$ cat src/rtl/pipeline_hazard_ctrl.sv
// Hazard and flow-control unit for the five-stage pipeline: operand forwarding,
// load-use stall sequencing, delay-slot annul and saturating debug counters.
module pipeline_hazard_ctrl #(
  parameter int unsigned CNT_W = 16
) (
  input  logic             clk,
  input  logic             reset,
  input  logic [4:0]       ID_rs1,
  input  logic [4:0]       ID_rs2,
  input  logic [4:0]       ID_rd,
  input  logic             ID_uses_rs1,
  input  logic             ID_uses_rs2,
  input  logic             ID_uses_rd,
  input  logic             ID_branch,
  input  logic             ID_branch_always,
  input  logic             ID_cond_true,
  input  logic             ID_annul,
  input  logic [4:0]       EX_RD,
  input  logic [4:0]       MEM_RD,
  input  logic [4:0]       WB_RD,
  input  logic             EX_RF_LE,
  input  logic             MEM_RF_LE,
  input  logic             WB_RF_LE,
  input  logic             EX_load,
  output logic [1:0]       fwd_sel_rs1,
  output logic [1:0]       fwd_sel_rs2,
  output logic [1:0]       fwd_sel_rd,
  output logic             PC_LE,
  output logic             nPC_LE,
  output logic             IF_ID_LE,
  output logic             ID_EX_clr,
  output logic             IF_ID_clr,
  output logic             stall_active,
  output logic [CNT_W-1:0] stall_count,
  output logic [CNT_W-1:0] annul_count
);

  typedef enum logic {RUN, LOAD_STALL} state_t;

  state_t state, state_nxt;
  logic   hz, an, ld_match;

  function automatic logic [1:0] fwd(
    input logic [4:0] src,   input logic used,
    input logic [4:0] ex_rd, input logic ex_le,
    input logic [4:0] mem_rd, input logic mem_le,
    input logic [4:0] wb_rd, input logic wb_le
  );
    fwd = 2'b00;
    if (used && src != 5'd0) begin
      if (ex_le && ex_rd == src)        fwd = 2'b01;
      else if (mem_le && mem_rd == src) fwd = 2'b10;
      else if (wb_le && wb_rd == src)   fwd = 2'b11;
    end
  endfunction

  always_comb begin
    ld_match = (ID_uses_rs1 && ID_rs1 == EX_RD) ||
               (ID_uses_rs2 && ID_rs2 == EX_RD) ||
               (ID_uses_rd  && ID_rd  == EX_RD);
    hz = EX_load && EX_RF_LE && (EX_RD != 5'd0) && ld_match;
    an = ID_branch && ID_annul && (ID_branch_always || !ID_cond_true);
  end

  always_ff @(posedge clk or negedge reset) begin
    if (!reset) state <= RUN;
    else        state <= state_nxt;
  end

  // Both states behave identically on hz: a back-to-back hazard re-enters LOAD_STALL.
  always_comb begin
    state_nxt = state;
    case (state)
      RUN:        state_nxt = hz ? LOAD_STALL : RUN;
      LOAD_STALL: state_nxt = hz ? LOAD_STALL : RUN;
      default:    state_nxt = RUN;
    endcase
  end

  always_comb begin
    fwd_sel_rs1  = 2'b00;
    fwd_sel_rs2  = 2'b00;
    fwd_sel_rd   = 2'b00;
    PC_LE        = 1'b0;
    nPC_LE       = 1'b0;
    IF_ID_LE     = 1'b0;
    ID_EX_clr    = 1'b1;
    IF_ID_clr    = 1'b1;
    stall_active = (state == LOAD_STALL);
    if (reset) begin
      fwd_sel_rs1 = fwd(ID_rs1, ID_uses_rs1, EX_RD, EX_RF_LE, MEM_RD, MEM_RF_LE, WB_RD, WB_RF_LE);
      fwd_sel_rs2 = fwd(ID_rs2, ID_uses_rs2, EX_RD, EX_RF_LE, MEM_RD, MEM_RF_LE, WB_RD, WB_RF_LE);
      fwd_sel_rd  = fwd(ID_rd,  ID_uses_rd,  EX_RD, EX_RF_LE, MEM_RD, MEM_RF_LE, WB_RD, WB_RF_LE);
      if (hz) begin
        IF_ID_clr = 1'b0;
      end else begin
        PC_LE     = 1'b1;
        nPC_LE    = 1'b1;
        IF_ID_LE  = 1'b1;
        ID_EX_clr = 1'b0;
        IF_ID_clr = an;
      end
    end
  end

  always_ff @(posedge clk or negedge reset) begin
    if (!reset) begin
      stall_count <= '0;
      annul_count <= '0;
    end else begin
      if (hz && stall_count != '1)        stall_count <= stall_count + 1'b1;
      if (IF_ID_clr && annul_count != '1) annul_count <= annul_count + 1'b1;
    end
  end

endmodule

$ cat config.mk
export PLATFORM = ihp-sg13g2
export DESIGN_NAME = pipeline_hazard_ctrl
export DESIGN_NICKNAME = d
export VERILOG_FILES = /design/src/rtl/pipeline_hazard_ctrl.sv
export SDC_FILE = /design/constraint.sdc
export NUM_CORES = 1
export LEC_CHECK = 0
export CAP_MARGIN = 20
export CORE_MARGIN = 20
export CORE_UTILIZATION = 55
export DETAILED_ROUTE_END_ITERATION = 10
export DONT_BUFFER_PORTS = 1
export PLACE_DENSITY = 0.72
export SLEW_MARGIN = 25
export SYNTH_ARGS = -nofsm -noshare
export SYNTH_HDL_FRONTEND = slang
export SYNTH_SLANG_ARGS = --single-unit
$ cat constraint.sdc
create_clock -name clk -period 4.11 [get_ports clk]
set_clock_uncertainty 0.2 [all_clocks]
set_input_delay 0.822 -clock clk [delete_from_list [all_inputs] [get_ports clk]]
set_output_delay 0.822 -clock clk [all_outputs]
set_load 0.05 [all_outputs]
==> results of run 1 <==
-- path summary, 6_finish.rpt --
check	startpoint	endpoint	slack (ns)	cells after the start
worst max-delay path	EX_RD[4]	IF_ID_clr	1.09	5
worst min-delay path	annul_count[10]	annul_count[10]	0.24	1
worst max register to register	annul_count[0]	annul_count[8]	2.02	5
worst min register to register	annul_count[10]	annul_count[10]	0.24	1
max in group asynchronous	reset	stall_count[11]	3.17	0
min in group asynchronous	reset	stall_count[5]	0.51	0
-- state kept, by name, summed over array words and instances, names as in the netlist --
signal / count
annul_count: 16
stall_active: 1
stall_count: 16
-- power by group --
part           total [mW]  internal, mW  switching, mW
combinational      0.0940        0.0543         0.0397
sequential          0.657         0.512          0.145
clock               0.163        0.0852         0.0778
-- logic make-up after synthesis --
| family | count (synthesis) | synth area share |
|---|---|---|
| and+or+nand+nor | 109 | 0.266 |
| AOI/OAI and AO/OA | 13 | 0.0383 |
| DFF | 33 | 0.397 |
| xor gates and xnor gates | 70 | 0.249 |
| buffers and inverters | 19 | 0.0365 |
| muxes | 3 | 0.0134 |
-- area by class of cell --
cell class | count | area share
Clock buffer | 9 | 0.0311
Multi-Input combinational cell | 195 | 0.551
Timing Repair Buffer | 6 | 0.0108
Inverter | 10 | 0.0130
Sequential cell | 33 | 0.385
Clock inverter | 7 | 0.00908
-- stage by stage --
stage          area (um2)  instances  hold slack (ns)   util  setup slack [ns]
4_1_cts              4190        260            0.244  0.590              1.03
3_3_place_gp         4030        244            0.230  0.567              1.06
3_5_place_dp         4030        244            0.234  0.567              1.04
2_1_floorplan        4080        247            0.213      -             0.836
5_1_grt              4190        260            0.251  0.590             0.941
6_report             4190        260            0.236  0.590              1.09
-- cells in the final DEF (no fill, tap or decap), types with 2 or more instances in the layout --
master / n
nor3_1: 11
nand3_1: 24
nand4_1: 10
a221oi_1: 4
buf_1: 5
xor2_1: 43
nand3b_1: 3
nand2b_1: 6
a22oi_1: 4
buf_4: 9
dfrbpq_1: 33
xnor2_1: 27
mux2_1: 3
and3_1: 10
and4_1: 4
inv_1: 17
nand2_1: 7
a21oi_1: 3
nor2_1: 9
and2_1: 6
nor4_1: 12
nor2b_1: 2
-- layer usage --
layer   GRT usage  wire length, um  share of wire
Metal2      0.184             4400           0.54
Metal3      0.107             3660           0.45
Metal4          0               95          0.012
Metal5          0                0              0
==> reports/metrics.yaml, run 1 <==
synth.top_cell.area_share: 0.397
total_leakage_power_nw: 201
synthTopCellsByArea: "dfrbpq_1 (40%), xor2_1 (15%), xnor2_1 (9.6%)"
die_w_um: 126
worst_hold_path_type: "reg2reg"
post_synth_inst_count: 247
clk_pin_slew_worst_paths_ns: 0.04
n_antenna_cell: 0
critical_path.slowest_cell: "a221oi_1"
maximum_frequency_from_static_timing_analysis_mhz: 331
cts_repair_resize_count: 0
net_count_after_synthesis: 290
hpwl_um: 6570
area.growth.synth_to_final_pct: 2.94
yosys_register_bits: 33
floorplan.initialDensity: 0.574
gr-total-overflow: 0
htree_levels: 3
clk_latency_worst_skew_pair_ns: 0.21
first_global_vias: 1774
antenna_violations_before_repair: 0
synth_most_common_cell: "xor2_1"
ys.warnings.count: 1
timing_worst_setup_path_type: "in2out"
cts_root_buffer: "buf_4"
cts.sink_count: 33
gp_congestion: 0.617
timing.critical_path.slowest_cell_delay_ns: 0.43
placeableCoreArea_um2: 7110
cts_buffers: 9
maximum_number_of_pins_on_one_net_before_global_route_repair: 39
crit_path_start_kind: "input port"
final_cycle_share: 0.734
detailroute.via_count: 1770
avgViaCountPerCell: 6.81
dr.first_iter.drc_count: 80
die_area_um2: 15900
buffer_ports.inserted: 0
path_delay_family: "compound AO/OA/AOI/OAI gates"
power_per_cell_area_nw_per_um2: 218
synthTopCellsByCount: "xor2_1 (43), dfrbpq_1 (33), xnor2_1 (27), nand3_1 (24), nor4_1 (12)"
critical_path_at_ns: 2.00
crit_path_end_kind: "primary output"
cap_viol_max_count: 0
synth.cell_area_um2: 4080
post-cts-setup-buffers: 0
grt_pass1_wl_um: 12400
cp_data_required_time_ns: 3.09
critPathMaxFanout: 7
fillCellCount: 375
worst_slew_pin_tran_ns: 0.775
drtPass1Iterations: 4
detail_route.wl_per_cell_um: 31.4
synth.yosys.seq_area_share: 0.397
worst_slew_margin_rel: 0.691
design.final.nets: 298
rsz0062_at_grt: "no"
report.final.hold_viol_count: 0
multi_input_area_um2: 2310
antenna_violating_nets_remaining: 0
outcome: "completed"
pin_count: 87
synth.distinct_cells: 31
synthesis.area_per_instance_um2: 16.5
final_layout_size_suffix_gt1_frac: 0.0500
setup_viol: 0
layout.area.seq_um2: 1620
vdd_ir_drop_max_mv: 1.15
cts-hold-fix-buffers: 0
cts-root-to-sink-buffers: 2
gr-usage-all-layers: 0.0705
synth.largest_area_cell: "dfrbpq_1"
tapcell.inserted: 0
final-max-slew-violation-count: 0
finalWorstPathRequiredPeriod_ns: 3.02
drc: 0
die_h_um: 126
power_uw: 914
cts_tree: "done"
max_fanout_violation_count: 0
core.rowCount: 22
synth-main-ff-cell: "dfrbpq_1"
finalWirelength_um: 8160
setup_tns_ns: 0
cp_cell_sequence: "xor2_1 > nor3_1 > a22oi_1 > a221oi_1 > inv_1"
worstPathBufferInverterCount: 1
Power figures use the tool's default switching activity.
==> run 2: changes to the inputs <==
ABC_AREA = 1   (was unset)
PLACE_DENSITY = 0.75   (was 0.72)
clock period = 2.7 ns   (was 4.11 ns; I/O delays follow)
==> reports/metrics.yaml, run 2 <==
synth_most_common_cell: "nand2_1"
htree_levels: 3
post_synth_inst_count: 338
antenna_violations_before_repair: 0
maximum_number_of_pins_on_one_net_before_global_route_repair: 39
setup_viol: 0
final_cells: 368
critPathMaxFanout: 7
cts_tree: "done"
final_common_cell: "nand2_1"
critical_path_at_ns: 1.56
maximum_frequency_from_static_timing_analysis_mhz: 435
avgViaCountPerCell: 5.96
synth.yosys.seq_area_share: 0.354
cts-root-to-sink-buffers: 2
worst_hold_path_type: "in2async"
vdd_ir_drop_max_mv: 2.24
finalWirelength_um: 9270
die_area_um2: 17200
drtPass1Iterations: 4
setup_tns_ns: 0
die_w_um: 131
placeableCoreArea_um2: 7890
floorplan.initialDensity: 0.579
gp_congestion: 0.566
hpwl_um: 7560
power_report.internal_total_uw: 932
net_count_after_synthesis: 381
grt_pass1_wl_um: 15000
cp_data_required_time_ns: 1.96
synth.cell_area_um2: 4570
buffer_ports.inserted: 0
synthTopCellsByCount: "nand2_1 (53), nand3_1 (45), inv_1 (39), dfrbpq_1 (33), xnor2_1 (31)"
metal4_usage_in_global_routing: 0.00217
clk_pin_slew_worst_paths_ns: 0.04
final-max-slew-violation-count: 0
clk_latency_worst_skew_pair_ns: 0.22
cap_viol_max_count: 0
seq_power_share: 0.595
synth.largest_area_cell: "dfrbpq_1"
share_of_total_power_consumed_by_net_switching: 0.257
final_cycle_share: 0.851
report.final.hold_viol_count: 0
die_h_um: 131
cts_buffers: 9
post-cts-setup-buffers: 0
synthesis.area_per_instance_um2: 13.5
pin_count: 87
worst_slew_margin_rel: 0.804
cts.sink_count: 33
crit_path_end_kind: "primary output"
dr.first_iter.drc_count: 150
power.combinational.fraction: 0.203
detail_route.wl_per_cell_um: 25.2
final_cell_mix: "nand2_1 (53), inv_1 (46), nand3_1 (45)"
net-switching-power_uw: 322
clock_power_share: 0.202
max_fanout_violation_count: 0
cts_repair_resize_count: 0
gr-total-overflow: 0
n_antenna_cell: 0
synthTopCellsByArea: "dfrbpq_1 (35%), xnor2_1 (9.8%), nand3_1 (8.9%)"
gr-usage-all-layers: 0.0772
synth.top_cell.area_share: 0.354
yosys_register_bits: 33
cts-hold-fix-buffers: 0
post-route-util: 0.611
final_layout_size_suffix_gt1_frac: 0.117
first_global_vias: 2308
cts_root_buffer: "buf_4"
timing_worst_setup_path_type: "in2out"
detailroute.via_count: 2194
tapcell.inserted: 0
synth-main-ff-cell: "dfrbpq_1"
finalWorstPathRequiredPeriod_ns: 2.30
groute.layer.metal2.usage: 0.193
power_per_cell_area_nw_per_um2: 260
crit_path_start_kind: "input port"
critical_path.reg2reg.startpoint: "annul_count[1]"
ys.warnings.count: 1
grt_util_metal3: 0.122
drc: 0
antenna_violating_nets_remaining: 0
core.rowCount: 23
worst_slew_pin_tran_ns: 0.493
outcome: "completed"
total_leakage_power_nw: 208
synth.distinct_cells: 25
top_usage_layer: "Metal2"
placed_cells_incl_taps: 352
design.final.nets: 406
rsz0062_at_grt: "no"
worst_setup_path_start: "ID_rs2[3]"
area.growth.synth_to_final_pct: 5.40
[run 2: final cells by class]
| type | count | area (um2) |
|---|---|---|
| clock buffer | 9 | 131 |
| multi-input combinational | 257 | 2640 |
| sequential | 33 | 1620 |
| fill | 443 | 3070 |
| timing repair buffer | 23 | 178 |
| inverter | 39 | 212 |
| clock inverter | 7 | 38.1 |
[run 2: kinds of logic (layout without fill, tap and decap cells)]
group	count (synthesis)	in the layout	synth area share
xor+xnor	52	52	0.165
buf+inv	48	78	0.0683
compound gates	28	28	0.0607
simple gates	177	177	0.352
flops	33	33	0.354
[run 2: critical path: stages]
cell and delay [ns]:
inv_1 0.06, nor2_1 0.05, nor3_1 0.09, nor2b_1 0.16, nand2_1 0.07, nand3_1 0.04, nand2_1 0.09, inv_1 0.13
nor2_1 0.07, buf_2 0.25
[run 2: routing by layer]
layer   wire, um  vias up  part of all wire
Metal1         -     1187                 -
Metal2      4950      973              0.53
Metal3      4120       34              0.44
Metal4       190        0             0.021
Metal5         0        -                 0
[run 2: path summary, 6_finish.rpt]
check | endpoint | cells after the start | slack, ns
hold reg to reg | stall_count[2] | 4 | 0.24
setup / recovery | PC_LE | 10 | 0.40
max in group asynchronous | annul_count[2] | 0 | 2.05
hold / removal | stall_count[5] | 0 | 0.21
min in group clk | stall_count[2] | 4 | 0.24
setup reg to reg | annul_count[7] | 11 | 0.50
[run 2: per-stage QoR]
stage          power, mW  hold WS [ns]  cell area [um2]  worst slack, ns
2_1_floorplan      0.964         0.219             4570           0.0613
3_5_place_dp        1.01         0.224             4650            0.402
6_report            1.25         0.212             4820            0.402
3_3_place_gp        1.00         0.214             4650            0.440
5_1_grt             1.31         0.193             4820            0.218
4_1_cts             1.27         0.215             4820            0.400
[run 2: power by group through the flow]
stage                     clock network [mW]  registers [mW]  logic, mW
after floorplan                            0           0.833      0.130
after global placement                     0           0.753      0.251
after detailed placement                   0           0.754      0.256
after CTS                              0.261           0.747      0.259
after global routing                   0.282           0.750      0.280
final                                  0.254           0.746      0.255
==> run 3: changes to the inputs <==
CORE_UTILIZATION = 58   (was 55)
PLACE_DENSITY = 0.78   (was 0.75)
==> reports/metrics.yaml, run 3 (synthesis gave the netlist of run 2 again) <==
design.final.nets: 409
top_usage_layer: "Metal2"
finalWirelength_um: 9470
setup_tns_ns: 0
clk_pin_slew_worst_paths_ns: 0.04
power_per_cell_area_nw_per_um2: 260
buffer_ports.inserted: 0
cts_repair_resize_count: 0
avgViaCountPerCell: 5.97
final-max-slew-violation-count: 0
cts_tree: "done"
antenna_violating_nets_remaining: 0
setup_viol: 0
detail_route.wl_per_cell_um: 25.5
vdd_ir_drop_max_mv: 2.47
critical_path_at_ns: 1.59
reg2reg_to: "stall_count[4]"
core.rowCount: 22
critPathMaxFanout: 5
timing.reg2reg.worst_path_depth: 12
final_cell_mix: "nand2_1 (53), inv_1 (46), nand3_1 (45)"
fillCellCount: 377
antenna_violations_before_repair: 0
critical_path.slowest_cell: "buf_2"
rsz0062_at_grt: "no"
multi_input_area_um2: 2640
outcome: "completed"
report.final.hold_viol_count: 0
grt_pass1_wl_um: 14700
die_h_um: 129
post-cts-setup-buffers: 0
rrSetupSlack_ns: 0.42
worst_slew_margin_rel: 0.812
detailroute.via_count: 2214
critical_path.reg2reg.startpoint: "stall_count[1]"
maximum_number_of_pins_on_one_net_before_global_route_repair: 39
cts-root-to-sink-buffers: 2
dr.first_iter.drc_count: 162
n_antenna_cell: 0
die_w_um: 129
cp_cell_sequence: "inv_1 > nor2_1 > nor3_1 > nor2b_1 > nand2_1 > nand3_1 > nand2_1 > inv_1 > nor2_1 > buf_2"
layout.area.seq_um2: 1620
drtPass1Iterations: 4
total_leakage_power_nw: 180
final_layout_size_suffix_gt1_frac: 0.116
maximum_frequency_from_static_timing_analysis_mhz: 429
cts-hold-fix-buffers: 0
worstPathBufferInverterCount: 3
htree_levels: 3
worst_slew_pin_tran_ns: 0.471
clk_latency_worst_skew_pair_ns: 0.22
first_global_vias: 2187
cp_data_required_time_ns: 1.96
drc: 0
tapcell.inserted: 0
finalWorstPathRequiredPeriod_ns: 2.33
metal4_usage_in_global_routing: 0.000575
die_area_um2: 16600
max_fanout_violation_count: 0
path_delay_family: "simple AND/OR/NAND/NOR gates"
post-route-util: 0.659
cts.sink_count: 33
timing_worst_setup_path_type: "in2out"
groute.layer.metal2.usage: 0.213
hpwl_um: 7780
cts_buffers: 9
gp_congestion: 0.572
timing.critical_path.slowest_cell_delay_ns: 0.26
cts_root_buffer: "buf_4"
pin_count: 87
final_common_cell: "nand2_1"
worst_hold_path_type: "in2async"
grt_util_metal3: 0.120
crit_path_end_kind: "primary output"
cap_viol_max_count: 0
area.growth.synth_to_final_pct: 5.88
gr-usage-all-layers: 0.0806
crit_path_start_kind: "input port"
placeableCoreArea_um2: 7340
floorplan.initialDensity: 0.622
gr-total-overflow: 0
final_cycle_share: 0.863
run 3: cell types whose count changed in the layout (fill, tap and decap cells not counted):
cell	delta
buf_1	+3
run 3: worst max path at each step:
| stage | depth (start not counted) | slack [ns] | to | start |
|---|---|---|---|---|
| after floorplan | 11 | 0.06 | ID_EX_clr | ID_rs2[3] |
| after global placement | 10 | 0.44 | PC_LE | ID_rs2[3] |
| after detailed placement | 10 | 0.38 | PC_LE | ID_rs2[3] |
| after CTS | 10 | 0.38 | PC_LE | ID_rs2[3] |
| after global routing | 12 | 0.15 | stall_count[11] | stall_count[1] |
| final | 10 | 0.37 | PC_LE | ID_rs2[3] |
run 3: per-layer routing:
| metal | wire length, um | part of all wire |
|---|---|---|
| Metal5 | 0 | 0 |
| Metal4 | 199 | 0.021 |
| Metal3 | 4120 | 0.43 |
| Metal2 | 5150 | 0.54 |
run 3: where the power goes:
| group | switching, mW | internal [mW] | total, mW |
|---|---|---|---|
| combinational | 0.186 | 0.0863 | 0.272 |
| sequential | 0.0174 | 0.718 | 0.735 |
| clock | 0.120 | 0.130 | 0.250 |
run 3: area by class of cell:
class | instances | area share
Sequential cell | 33 | 0.334
Clock buffer | 9 | 0.0270
Clock inverter | 7 | 0.00787
Timing Repair Buffer | 26 | 0.0412
Inverter | 39 | 0.0439
Multi-Input combinational cell | 257 | 0.546
run 3: per-stage QoR:
| step | area, um2 | instances | hold slack [ns] | setup slack, ns | total power, mW |
|---|---|---|---|---|---|
| 6_report | 4840 | 371 | 0.219 | 0.370 | 1.26 |
| 5_1_grt | 4840 | 371 | 0.200 | 0.151 | 1.31 |
| 4_1_cts | 4840 | 371 | 0.220 | 0.377 | 1.27 |
| 3_5_place_dp | 4670 | 355 | 0.228 | 0.381 | 1.02 |
| 3_3_place_gp | 4670 | 355 | 0.215 | 0.440 | 1.01 |
| 2_1_floorplan | 4570 | 338 | 0.219 | 0.0613 | 0.964 |
